<file path="config.mk">
export PLATFORM = asap7
export DESIGN_NAME = cnt_seq_ctrl
export DESIGN_NICKNAME = d
export VERILOG_FILES = /design/src/rtl/cnt_seq_ctrl.sv
export SDC_FILE = /design/constraint.sdc
export NUM_CORES = 1
export LEC_CHECK = 0
export ABC_AREA = 1
export BUFFER_PORTS_ARGS = -buffer_cell BUFx2_ASAP7_75t_R
export CORE_MARGIN = 2
export CORE_UTILIZATION = 52
export CORNER = BC
export CTS_BUF_LIST = BUFx4_ASAP7_75t_R BUFx8_ASAP7_75t_R BUFx16f_ASAP7_75t_R
export DETAILED_ROUTE_END_ITERATION = 12
export GPL_TIMING_DRIVEN = 0
export PLACE_DENSITY = 0.83
export SLEW_MARGIN = 0
export SYNTH_ARGS = -nofsm -noshare
export SYNTH_HDL_FRONTEND = slang
export SYNTH_SLANG_ARGS = --single-unit
export TNS_END_PERCENT = 50
</file>
<file path="constraint.sdc">
# times in ps, capacitances in fF
create_clock -name clk100khz -period 180 [get_ports clk100khz]
set_input_delay 0 -clock clk100khz [delete_from_list [all_inputs] [get_ports clk100khz]]
set_output_delay 0 -clock clk100khz [all_outputs]
set_load 1 [all_outputs]
</file>
<file path="src/rtl/cnt_seq_ctrl.sv">
// ----------------------------------------------------------------------------
// cnt_seq_ctrl
// Sequencing controller for the two-digit hex up/down counter datapath.
// Generates single-cycle step/clr strobes with a direction qualifier. The
// auto-step rate comes from an internal prescaler, and the manual key is
// debounced. It can also stop at a count limit using the datapath feedback.
//
// Ports:
//   clk100khz  in   1  sole clock, rising edge
//   rst        in   1  synchronous reset, active low
//   en         in   1  1 = manual stepping, 0 = auto stepping
//   din        in   1  raw manual key, active low, asynchronous
//   add        in   1  direction, 1 = up, 0 = down
//   mode_stop  in   1  1 = halt at limit, 0 = wrap freely
//   lim_hi     in   8  upper count limit
//   cnt_val    in   8  current count fed back from the datapath
//   step       out  1  one-cycle count strobe
//   dir        out  1  direction qualifying step (registered add)
//   clr        out  1  one-cycle datapath clear strobe
//   state      out  2  FSM state code
//   at_limit   out  1  registered limit flag
// ----------------------------------------------------------------------------
module cnt_seq_ctrl #(
    parameter int unsigned DIV_AUTO = 100000,
    parameter int unsigned DEB_CYC  = 1000
) (
    input  logic       clk100khz,
    input  logic       rst,
    input  logic       en,
    input  logic       din,
    input  logic       add,
    input  logic       mode_stop,
    input  logic [7:0] lim_hi,
    input  logic [7:0] cnt_val,
    output logic       step,
    output logic       dir,
    output logic       clr,
    output logic [1:0] state,
    output logic       at_limit
);

    localparam int unsigned PW = (DIV_AUTO > 1) ? $clog2(DIV_AUTO) : 1;
    localparam int unsigned DW = (DEB_CYC > 1) ? $clog2(DEB_CYC) : 1;
    localparam logic [PW-1:0] PRESC_TC = PW'(DIV_AUTO - 1);
    localparam logic [DW-1:0] DEB_TC   = DW'(DEB_CYC - 1);

    typedef enum logic [1:0] {
        ST_IDLE   = 2'b00,
        ST_AUTO   = 2'b01,
        ST_MANUAL = 2'b10,
        ST_HALT   = 2'b11
    } state_t;

    state_t          r_state;
    logic            r_step;
    logic            r_clr;
    logic            r_dir;
    logic            r_at_limit;
    logic [PW-1:0]   r_presc;
    logic            r_sync1;
    logic            r_sync2;
    logic            r_deb;
    logic            r_deb_d;
    logic [DW-1:0]   r_deb_cnt;

    state_t          w_state_nx;
    logic            w_step_nx;
    logic            w_clr_nx;
    logic            w_req;
    logic            w_lim;
    logic            w_press;
    logic            w_presc_tc;
    logic            w_deb_diff;

    // Limit condition for the current direction
    assign w_lim = (add && (cnt_val == lim_hi)) || (!add && (cnt_val == 8'h00));

    assign w_presc_tc = (r_presc == PRESC_TC);
    assign w_deb_diff = (r_sync2 != r_deb);
    // Press = debounced level falling 1->0, seen one cycle after it settles
    assign w_press    = r_deb_d && !r_deb;

    // Next-state and strobe decode
    always_comb begin
        w_state_nx = r_state;
        w_step_nx  = 1'b0;
        w_clr_nx   = 1'b0;
        w_req      = 1'b0;
        case (r_state)
            // First cycle issues clr; second cycle enters the selected mode
            ST_IDLE: begin
                if (r_clr) begin
                    w_state_nx = en ? ST_MANUAL : ST_AUTO;
                end else begin
                    w_clr_nx = 1'b1;
                end
            end
            // A mode change wins over a coincident request
            ST_AUTO: begin
                if (en) begin
                    w_state_nx = ST_MANUAL;
                end else begin
                    w_req = w_presc_tc;
                end
            end
            ST_MANUAL: begin
                if (!en) begin
                    w_state_nx = ST_AUTO;
                end else begin
                    w_req = w_press;
                end
            end
            ST_HALT: begin
                if (!w_lim || !mode_stop) begin
                    w_state_nx = en ? ST_MANUAL : ST_AUTO;
                end
            end
            default: w_state_nx = ST_IDLE;
        endcase
        if (w_req) begin
            if (mode_stop && w_lim) begin
                w_state_nx = ST_HALT;
            end else begin
                w_step_nx = 1'b1;
            end
        end
    end

    // State and output registers
    always_ff @(posedge clk100khz) begin
        if (!rst) begin
            r_state    <= ST_IDLE;
            r_step     <= 1'b0;
            r_clr      <= 1'b0;
            r_dir      <= 1'b1;
            r_at_limit <= 1'b0;
        end else begin
            r_state    <= w_state_nx;
            r_step     <= w_step_nx;
            r_clr      <= w_clr_nx;
            r_dir      <= add;
            r_at_limit <= w_lim;
        end
    end

    // Prescaler runs only while staying in AUTO, so every entry starts at 0
    always_ff @(posedge clk100khz) begin
        if (!rst) begin
            r_presc <= '0;
        end else if ((r_state == ST_AUTO) && (w_state_nx == ST_AUTO)) begin
            r_presc <= w_presc_tc ? '0 : r_presc + PW'(1);
        end else begin
            r_presc <= '0;
        end
    end

    // Key synchronizer and debouncer
    always_ff @(posedge clk100khz) begin
        if (!rst) begin
            r_sync1   <= 1'b0;
            r_sync2   <= 1'b0;
            r_deb     <= 1'b1;
            r_deb_d   <= 1'b1;
            r_deb_cnt <= '0;
        end else begin
            r_sync1 <= din;
            r_sync2 <= r_sync1;
            r_deb_d <= r_deb;
            if (w_deb_diff) begin
                if (r_deb_cnt == DEB_TC) begin
                    r_deb     <= r_sync2;
                    r_deb_cnt <= '0;
                end else begin
                    r_deb_cnt <= r_deb_cnt + DW'(1);
                end
            end else begin
                r_deb_cnt <= '0;
            end
        end
    end

    assign step     = r_step;
    assign dir      = r_dir;
    assign clr      = r_clr;
    assign state    = r_state;
    assign at_limit = r_at_limit;

endmodule

</file>
<file path="asap7_excerpts/config.mk">
# Some lines of asap7/config.mk
# The design's config.mk overrides what is set with ?=.
export DONT_USE_CELLS          = *x1p*_ASAP7* *xp*_ASAP7*
export DONT_USE_CELLS          += SDF* ICG*
export MIN_ROUTING_LAYER       ?= M2
export MIN_CLK_ROUTING_LAYER   ?= M4
export MAX_ROUTING_LAYER       ?= M7
</file>
<file path="asap7_excerpts/tech.lef">
# Some lines of asap7/lef/asap7_tech_1x_201209.lef
LAYER M2
  TYPE ROUTING ;
  DIRECTION HORIZONTAL ;
  WIDTH 0.018 ;
  PITCH 0.045 0.036 ;
END M2
LAYER M3
  TYPE ROUTING ;
  DIRECTION VERTICAL ;
  PITCH 0.036 ;
  WIDTH 0.018 ;
END M3
LAYER M4
  TYPE ROUTING ;
  DIRECTION HORIZONTAL ;
  PITCH 0.048 ;
  WIDTH 0.024 ;
END M4
LAYER M5
  TYPE ROUTING ;
  DIRECTION VERTICAL ;
  PITCH 0.048 ;
  WIDTH 0.024 ;
END M5
LAYER M6
  TYPE ROUTING ;
  DIRECTION HORIZONTAL ;
  PITCH 0.064 ;
  WIDTH 0.032 ;
END M6
LAYER M7
  TYPE ROUTING ;
  DIRECTION VERTICAL ;
  PITCH 0.064 ;
  WIDTH 0.032 ;
  TYPE ROUTING ;
  DIRECTION VERTICAL ;
END M7
# Some lines of asap7/lef/asap7sc7p5t_28_R_1x_220121a.lef
SITE asap7sc7p5t
  CLASS CORE ;
  SIZE 0.054 BY 0.270 ;
END asap7sc7p5t
</file>
<file path="asap7_excerpts/setRC.tcl">
# Some lines of asap7/setRC.tcl
# Resistance in kohm and capacitance in fF, per um of wire. Final timing uses extracted values instead.
set_layer_rc -layer M2 -resistance 4.62311E-02 -capacitance 1.84542E-01
set_layer_rc -layer M3 -resistance 3.63251E-02 -capacitance 1.53955E-01
set_layer_rc -layer M4 -resistance 2.03083E-02 -capacitance 1.89434E-01
set_layer_rc -layer M5 -resistance 1.93005E-02 -capacitance 1.71593E-01
set_layer_rc -layer M6 -resistance 1.18619E-02 -capacitance 1.76146E-01
set_layer_rc -layer M7 -resistance 1.25311E-02 -capacitance 1.47030E-01
set_wire_rc -signal -resistance 3.23151E-02 -capacitance 1.73323E-01
set_wire_rc -clock -resistance 5.13971E-02 -capacitance 1.44549E-01
</file>
<file path="asap7_excerpts/cells.lib">
/* Parts of the Liberty data used for synthesis and timing (excerpt, values as in the source).
   Cells: for some kinds of gate, the type with the most total area after synthesis. Some cells of
   the worst setup path after synthesis are included. Some of that path's arcs have their delay
   table, in full. Units and nominal conditions, the same in each file, are given once. Other cells,
   attributes and tables are omitted. */
/* asap7/lib/NLDM/asap7sc7p5t_AO_RVT_FF_nldm_211120.lib.gz */
library (asap7sc7p5t_AO_RVT_FF_nldm_211120) {
  delay_model : table_lookup;
  capacitive_load_unit (1,ff);
  leakage_power_unit : "1pW";
  time_unit : "1ps";
  voltage_unit : "1V";
  nom_temperature : 0;
  nom_voltage : 0.77;
  operating_conditions (PVT_0P77V_0C) {
    process : 1;
    temperature : 0;
    voltage : 0.77;
  }
  cell (AOI21x1_ASAP7_75t_R) {
    area : 0.11664;
    leakage_power () {
      value : 80.7926;
    }
    pin (Y) {
      direction : output;
      function : "(!A1 * !B) + (!A2 * !B)";
      max_capacitance : 23.04;
    }
    pin (A1) {
      direction : input;
      capacitance : 1.23979;
    }
    pin (A2) {
      direction : input;
      capacitance : 1.08977;
    }
    pin (B) {
      direction : input;
      capacitance : 1.24162;
    }
  }
}
/* asap7/lib/NLDM/asap7sc7p5t_SIMPLE_RVT_FF_nldm_211120.lib.gz */
library (asap7sc7p5t_SIMPLE_RVT_FF_nldm_250407) {
  lu_table_template (delay_template_7x7) {
    variable_1 : input_net_transition;
    variable_2 : total_output_net_capacitance;
  }
  cell (NAND2x1_ASAP7_75t_R) {
    area : 0.08748;
    pin (Y) {
      direction : output;
      function : "(!A) + (!B)";
      max_capacitance : 46.08;
      timing () {
        related_pin : "B";
        timing_sense : negative_unate;
        timing_type : combinational;
        cell_rise (delay_template_7x7) {
          index_1 ("5, 10, 20, 40, 80, 160, 320");
          index_2 ("0.72, 1.44, 2.88, 5.76, 11.52, 23.04, 46.08");
          values ( \
            "6.22961, 8.31209, 12.2772, 19.9626, 35.14, 65.3641, 125.764", \
            "7.80387, 9.91639, 13.8902, 21.6295, 36.8554, 67.1283, 127.512", \
            "10.0462, 12.84, 17.2648, 25.0184, 40.2995, 70.6058, 131.058", \
            "13.3297, 16.99, 22.7989, 31.8865, 47.2529, 77.6117, 138.115", \
            "18.2496, 23.0692, 30.6842, 42.7136, 61.0688, 91.7357, 152.261", \
            "25.8527, 32.0535, 42.1948, 58.0262, 82.2779, 119.461, 180.477", \
            "38.1517, 46.3585, 59.5284, 80.5217, 112.785, 161.697, 236.168" \
          );
        }
      }
    }
    pin (A) {
      direction : input;
      capacitance : 1.07898;
    }
    pin (B) {
      direction : input;
      capacitance : 1.08055;
    }
  }
  cell (NOR2x1_ASAP7_75t_R) {
    area : 0.08748;
    cell_leakage_power : 45.8729;
    leakage_power () {
      value : 45.8729;
    }
    pin (Y) {
      direction : output;
      function : "(!A * !B)";
      max_capacitance : 46.08;
    }
    pin (A) {
      direction : input;
      capacitance : 1.08944;
    }
    pin (B) {
      direction : input;
      capacitance : 1.10419;
    }
  }
  cell (NOR2x2_ASAP7_75t_R) {
    area : 0.1458;
    pin (Y) {
      direction : output;
      function : "(!A * !B)";
      max_capacitance : 92.16;
      timing () {
        related_pin : "A";
        timing_sense : negative_unate;
        timing_type : combinational;
        cell_fall (delay_template_7x7) {
          index_1 ("5, 10, 20, 40, 80, 160, 320");
          index_2 ("1.44, 2.88, 5.76, 11.52, 23.04, 46.08, 92.16");
          values ( \
            "6.93264, 8.73211, 12.1946, 18.9811, 32.4361, 59.2911, 112.931", \
            "8.44666, 10.2645, 13.7471, 20.5541, 34.041, 60.8854, 114.546", \
            "10.7156, 13.02, 16.8879, 23.7455, 37.2477, 64.1424, 117.774", \
            "13.7775, 16.8085, 21.8272, 29.9906, 43.7167, 70.5953, 124.258", \
            "17.9366, 21.8517, 28.4557, 39.1611, 55.9979, 83.5882, 137.283", \
            "23.6692, 28.6913, 37.2894, 51.4539, 73.5418, 107.884, 163.325", \
            "31.7071, 38.2692, 49.5177, 67.7089, 96.9505, 142.348, 211.687" \
          );
        }
      }
    }
    pin (A) {
      direction : input;
      capacitance : 2.10831;
    }
    pin (B) {
      direction : input;
      capacitance : 2.22658;
    }
  }
  cell (XNOR2x2_ASAP7_75t_R) {
    area : 0.16038;
    cell_leakage_power : 154.365;
    leakage_power () {
      value : 154.365;
    }
    pin (Y) {
      direction : output;
      function : "(A * B) + (!A * !B)";
      max_capacitance : 92.16;
    }
    pin (A) {
      direction : input;
      capacitance : 1.08224;
    }
    pin (B) {
      direction : input;
      capacitance : 1.01434;
    }
  }
}
/* asap7/lib/NLDM/asap7sc7p5t_SEQ_RVT_FF_nldm_220123.lib */
library (asap7sc7p5t_SEQ_RVT_FF_nldm_220123) {
  lu_table_template (delay_template_7x7) {
    variable_1 : input_net_transition;
    variable_2 : total_output_net_capacitance;
  }
  cell (DFFHQNx1_ASAP7_75t_R) {
    area : 0.2916;
    leakage_power () {
      value : 150.698;
    }
    pin (QN) {
      direction : output;
      function : "IQN";
      max_capacitance : 46.08;
      timing () {
        related_pin : "CLK";
        timing_sense : non_unate;
        timing_type : rising_edge;
        cell_rise (delay_template_7x7) {
          index_1 ("5, 10, 20, 40, 80, 160, 320");
          index_2 ("0.72, 1.44, 2.88, 5.76, 11.52, 23.04, 46.08");
          values ( \
            "33.7549, 37.0862, 42.5329, 51.6495, 67.6078, 98.0141, 158.312", \
            "35.3278, 38.6193, 44.0722, 53.2093, 69.1807, 99.5755, 159.863", \
            "37.8917, 41.225, 46.6707, 55.7888, 71.7458, 102.15, 162.447", \
            "41.5975, 44.9369, 50.3807, 59.4977, 75.4545, 105.863, 166.15", \
            "46.4214, 49.7606, 55.2055, 64.3239, 80.2705, 110.691, 170.977", \
            "52.6827, 56.0193, 61.4665, 70.5944, 86.5556, 116.977, 177.287", \
            "60.1412, 63.481, 68.9239, 78.0464, 94.0076, 124.42, 184.711" \
          );
        }
      }
    }
    pin (CLK) {
      direction : input;
      capacitance : 0.52201;
    }
    pin (D) {
      direction : input;
      capacitance : 0.62135;
    }
    ff (IQN,IQNN) {
      clocked_on : "CLK";
      next_state : "!D";
    }
  }
}
</file>
Cells and area after synthesis, for the excerpt's cell types:

Instances and area
* DFFHQNx1: number 37, area of all instances 10.789 µm²
* XNOR2x2: number 11, area of all instances 1.764 µm²
* NOR2x1: number 15, area of all instances 1.312 µm²
* AOI21x1: number 11, area of all instances 1.283 µm²
* NAND2x1: number 14, area of all instances 1.225 µm²
* NOR2x2: number 8, area of all instances 1.166 µm²
* types not in the excerpt (21): number 107, area of all instances 10.308 µm²
* all cells: number 203, area of all instances 27.848 µm²

Worst setup path after synthesis, arc by arc:

No wires, ideal clock.

* path type: reg2reg
* clock arrival at the launching flip-flop: 0.0 ps

Arc by arc
* DFFHQNx1: timing arc CLK -> QN, edge in and out rise -> rise, slew at the input 0.0 ps, load capacitance 3.22 fF, cell delay 42.1 ps, output arrival 42.1 ps
* NOR2x2: timing arc A -> Y, edge in and out rise -> fall, slew at the input 27.8 ps, load capacitance 4.27 fF, cell delay 16.6 ps, output arrival 58.6 ps
* NAND2x2: timing arc B -> Y, edge in and out fall -> rise, slew at the input 19.2 ps, load capacitance 5.79 fF, cell delay 17.2 ps, output arrival 75.8 ps
* NOR2x2: timing arc B -> Y, edge in and out rise -> fall, slew at the input 23.6 ps, load capacitance 4.72 fF, cell delay 14.9 ps, output arrival 90.8 ps
* NAND2x2: timing arc B -> Y, edge in and out fall -> rise, slew at the input 20.3 ps, load capacitance 3.92 fF, cell delay 14.7 ps, output arrival 105.4 ps
* NOR2x2: timing arc B -> Y, edge in and out rise -> fall, slew at the input 17.8 ps, load capacitance 2.08 fF, cell delay 9.7 ps, output arrival 115.1 ps
* NAND2x1: timing arc B -> Y, edge in and out fall -> rise, slew at the input 14.7 ps, load capacitance 3.24 fF, cell delay 16.4 ps, output arrival 131.5 ps
* NOR2x2: timing arc B -> Y, edge in and out rise -> fall, slew at the input 24.7 ps, load capacitance 3.10 fF, cell delay 12.6 ps, output arrival 144.1 ps
* XOR2x2: timing arc A -> Y, edge in and out fall -> rise, slew at the input 17.2 ps, load capacitance 2.23 fF, cell delay 28.3 ps, output arrival 172.4 ps
* NOR2x2: timing arc B -> Y, edge in and out rise -> fall, slew at the input 11.7 ps, load capacitance 0.62 fF, cell delay 6.3 ps, output arrival 178.7 ps

* arrival: 178.7 ps
* data required time: 167.8 ps
* path slack: -10.9 ps

==> results.ini <==
[floorplan]
io_pins = 28
fp.dieW_um = 11.3
start_util_pct = 54.8
die-height_um = 11.3
die_area_um2 = 128
fp.coreArea_um2 = 50.8
core.rowCount = 26

[place]
globalplace.congestion = 0.556
dp_slack_ps = -19.1
dp_cells = 282
portBuffers = 27
dp_hpwl_um = 335

[worst_hold_path]
min_path_type = in -> reg

[logic_synthesis]
synth_top_cell_by_area = DFFHQNx1
synth_nets = 225
synth_area_leaders = DFFHQNx1, XNOR2x2, NOR2x1
yosysWarnings = 1
syn_avg_cell_area_um2 = 0.137
synth-seq-cells = 37
synth_area_um2 = 27.8
synth.top_cell.area_share_pct = 38.7
syn_inst = 203
async_flop_share_pct = 0
ys.flop_type = DFFHQNx1
synth_cell_types = 27
yosysSeqAreaShare_pct = 38.7

[power]
peakVddDrop_uv = 4120
p_per_area_nw_per_um2 = 16300
p_leak_nw = 22.2

[sta]
final.period_utilization_pct = 99.3
rsz0062_at_grt = true
max_slew.worst_pin.slew_ps = 78.8
finalClockSkew_ps = 2.47
worst_slack_ps = 1.30
setup_viol = 0
hold-worst-slack_ps = 1.31
slew_violations = 0
fmax_mhz = 5600
min_period_ps = 179
hold_violations = 0
max-slew-margin-rel_pct = 75.4

[layout]
finish.utilization_pct = 69.4
final_nets = 293
drive_gt1_share_pct = 46.3
final_cells = 324
diodes = 0
syn_to_final_growth_pct = 26.5

[clock_network]
path_clk_slew_ps = 17
cts_htree_levels = 2
cts.sinks = 37
cts_root_buf = BUFx4
cts_buffers = 5
clockBufferDepth = 2
clkLatencyLatePin_ps = 41
cts_tree = done

[job]
cap_violations = 0

[setup_path]
critPathMaxFanout = 3
cp.arrival_ps = 211
required_ps = 212
start_kind = flop
endpoint_kind = flop
crit_type = reg -> reg

[routing]
wl_m2_um = 179
wl_m4_um = 25
m3_length_um = 217
drt-pass1-iter-count = 3
drt_wl_total_um = 454
drtAntennaViolNets = 0
drc = 0
vias = 1823
drt_iter0_drc = 20
routedWlPerCell_um = 1.40
routed_via_density = 5.63

[global_route]
grt_pass1_wl_um = 780
grt_use_total_pct = 4.71
grt_overflow = 0
globalRoutem3Util_pct = 8.99
busiest_layer = M2
use_m2_pct = 9.69
grt_util_m4_pct = 1.82
grt_pass1_vias = 1868
grt_start_max_net_pins = 12

[run_status]
status = complete, no violations

[report_power, final]
group	total, W	internal, W	switching (W)
Clock	0.000186	0.0000832	0.000103
Combinational	0.0000675	0.0000383	0.0000292
Sequential	0.000319	0.000315	0.00000406
[sequential cells by signal (all words and copies together) (netlist names)]
signal / flops
r_presc: 17
r_deb_cnt: 10
state: 2
at_limit: 1
clr: 1
dir: 1
r_deb: 1
r_deb_d: 1
r_sync1: 1
r_sync2: 1
step: 1
[cell usage after synthesis, types with 3 or more instances]
| cell type | count |
|---|---|
| OAI21x1 | 5 |
| NOR2x1 | 15 |
| AND2x2 | 11 |
| AOI21x1 | 11 |
| XNOR2x2 | 11 |
| OA21x2 | 5 |
| DFFHQNx1 | 37 |
| NOR2x2 | 8 |
| NOR3x1 | 5 |
| AND3x1 | 14 |
| AO21x1 | 6 |
| NAND2x1 | 14 |
| INVx2 | 3 |
| NAND3x1 | 7 |
| OR3x1 | 4 |
| INVx1 | 28 |
| OR4x1 | 4 |
[cell usage in the layout, fill, tap and decap left out, drive strengths merged]
| cell type | instances |
|---|---|
| AND4 | 1 |
| NAND2 | 16 |
| AOI21 | 11 |
| OR3 | 4 |
| NOR3 | 6 |
| INV | 35 |
| AND3 | 14 |
| BUF | 67 |
| NOR2 | 23 |
| AOI211 | 1 |
| XOR2 | 2 |
| AND2 | 11 |
| AO21 | 6 |
| OR2 | 2 |
| OR5 | 2 |
| OA21 | 5 |
| OAI21 | 5 |
| OR4 | 4 |
| XNOR2 | 11 |
| DFFHQN | 37 |
| NAND3 | 9 |
[final timing paths]
check / start / endpoint / slack [ps] / cells past startpoint
worst max register to register: r_deb_cnt[1] / r_deb_cnt[8] / 1 / 9
worst min register to register: r_sync1 / r_sync2 / 34 / 1
worst min-delay path: mode_stop / step / 1 / 6
worst max-delay path: r_deb_cnt[1] / r_deb_cnt[8] / 1 / 9
[critical path, stage by stage, from the launching register on]
cell and delay (ps):
DFFHQNx1 45, NOR2x2 14, NAND2x2 14, NOR2x2 12, NAND2x2 16, NOR2x2 11
NAND2x2 14, NOR2x2 10, XOR2x2 24, NOR2x2 7
[logic make-up (layout without fill, tap and decap cells)]
logic type                Yosys count  count (layout)  synth area share [%]
xor gates and xnor gates           13              13                  7.49
and+or+nand+nor                    92              92                  36.8
AOI/OAI and AO/OA                  28              28                  11.0
DFF                                37              37                  38.7
buffers and inverters              33             102                  5.92
[layer usage]
layer | part of all wire, % | vias up
M7 | 0 | -
M1 | - | 787
M6 | 0 | 0
M2 | 39 | 960
M3 | 48 | 53
M5 | 6.8 | 0
M4 | 5.5 | 23
[layout make-up]
type	count	area, um^2
multi-input cells	133	15.7
fillers	253	15.6
clock inverters	2	0.117
flip-flops and latches	37	10.8
well taps	52	1.52
inverters	33	1.65
clock buffers	6	0.612
repair buffers	61	4.78
[metrics by stage]
| stage | total power (W) | setup TNS [ps] | area, um^2 |
|---|---|---|---|
| after global placement | 0.000386 | -115 | 31.4 |
| after floorplan | 0.000368 | -21.1 | 27.9 |
| after global routing | 0.000589 | -13.8 | 35.2 |
| after CTS | 0.000575 | 0 | 34.6 |
| final | 0.000573 | 0 | 35.2 |
| after detailed placement | 0.000387 | -127 | 31.4 |
[timing repair]
item                                   4_1_cts  5_1_grt
endpoints found under the hold margin       10        0
pin swaps                                    5        5
setup buffers                               11        4
setup endpoints to repair                    9        8
hold buffers                                19        0
resized for setup                            1        3
Note: power is estimated with default switching activity, not from simulation.
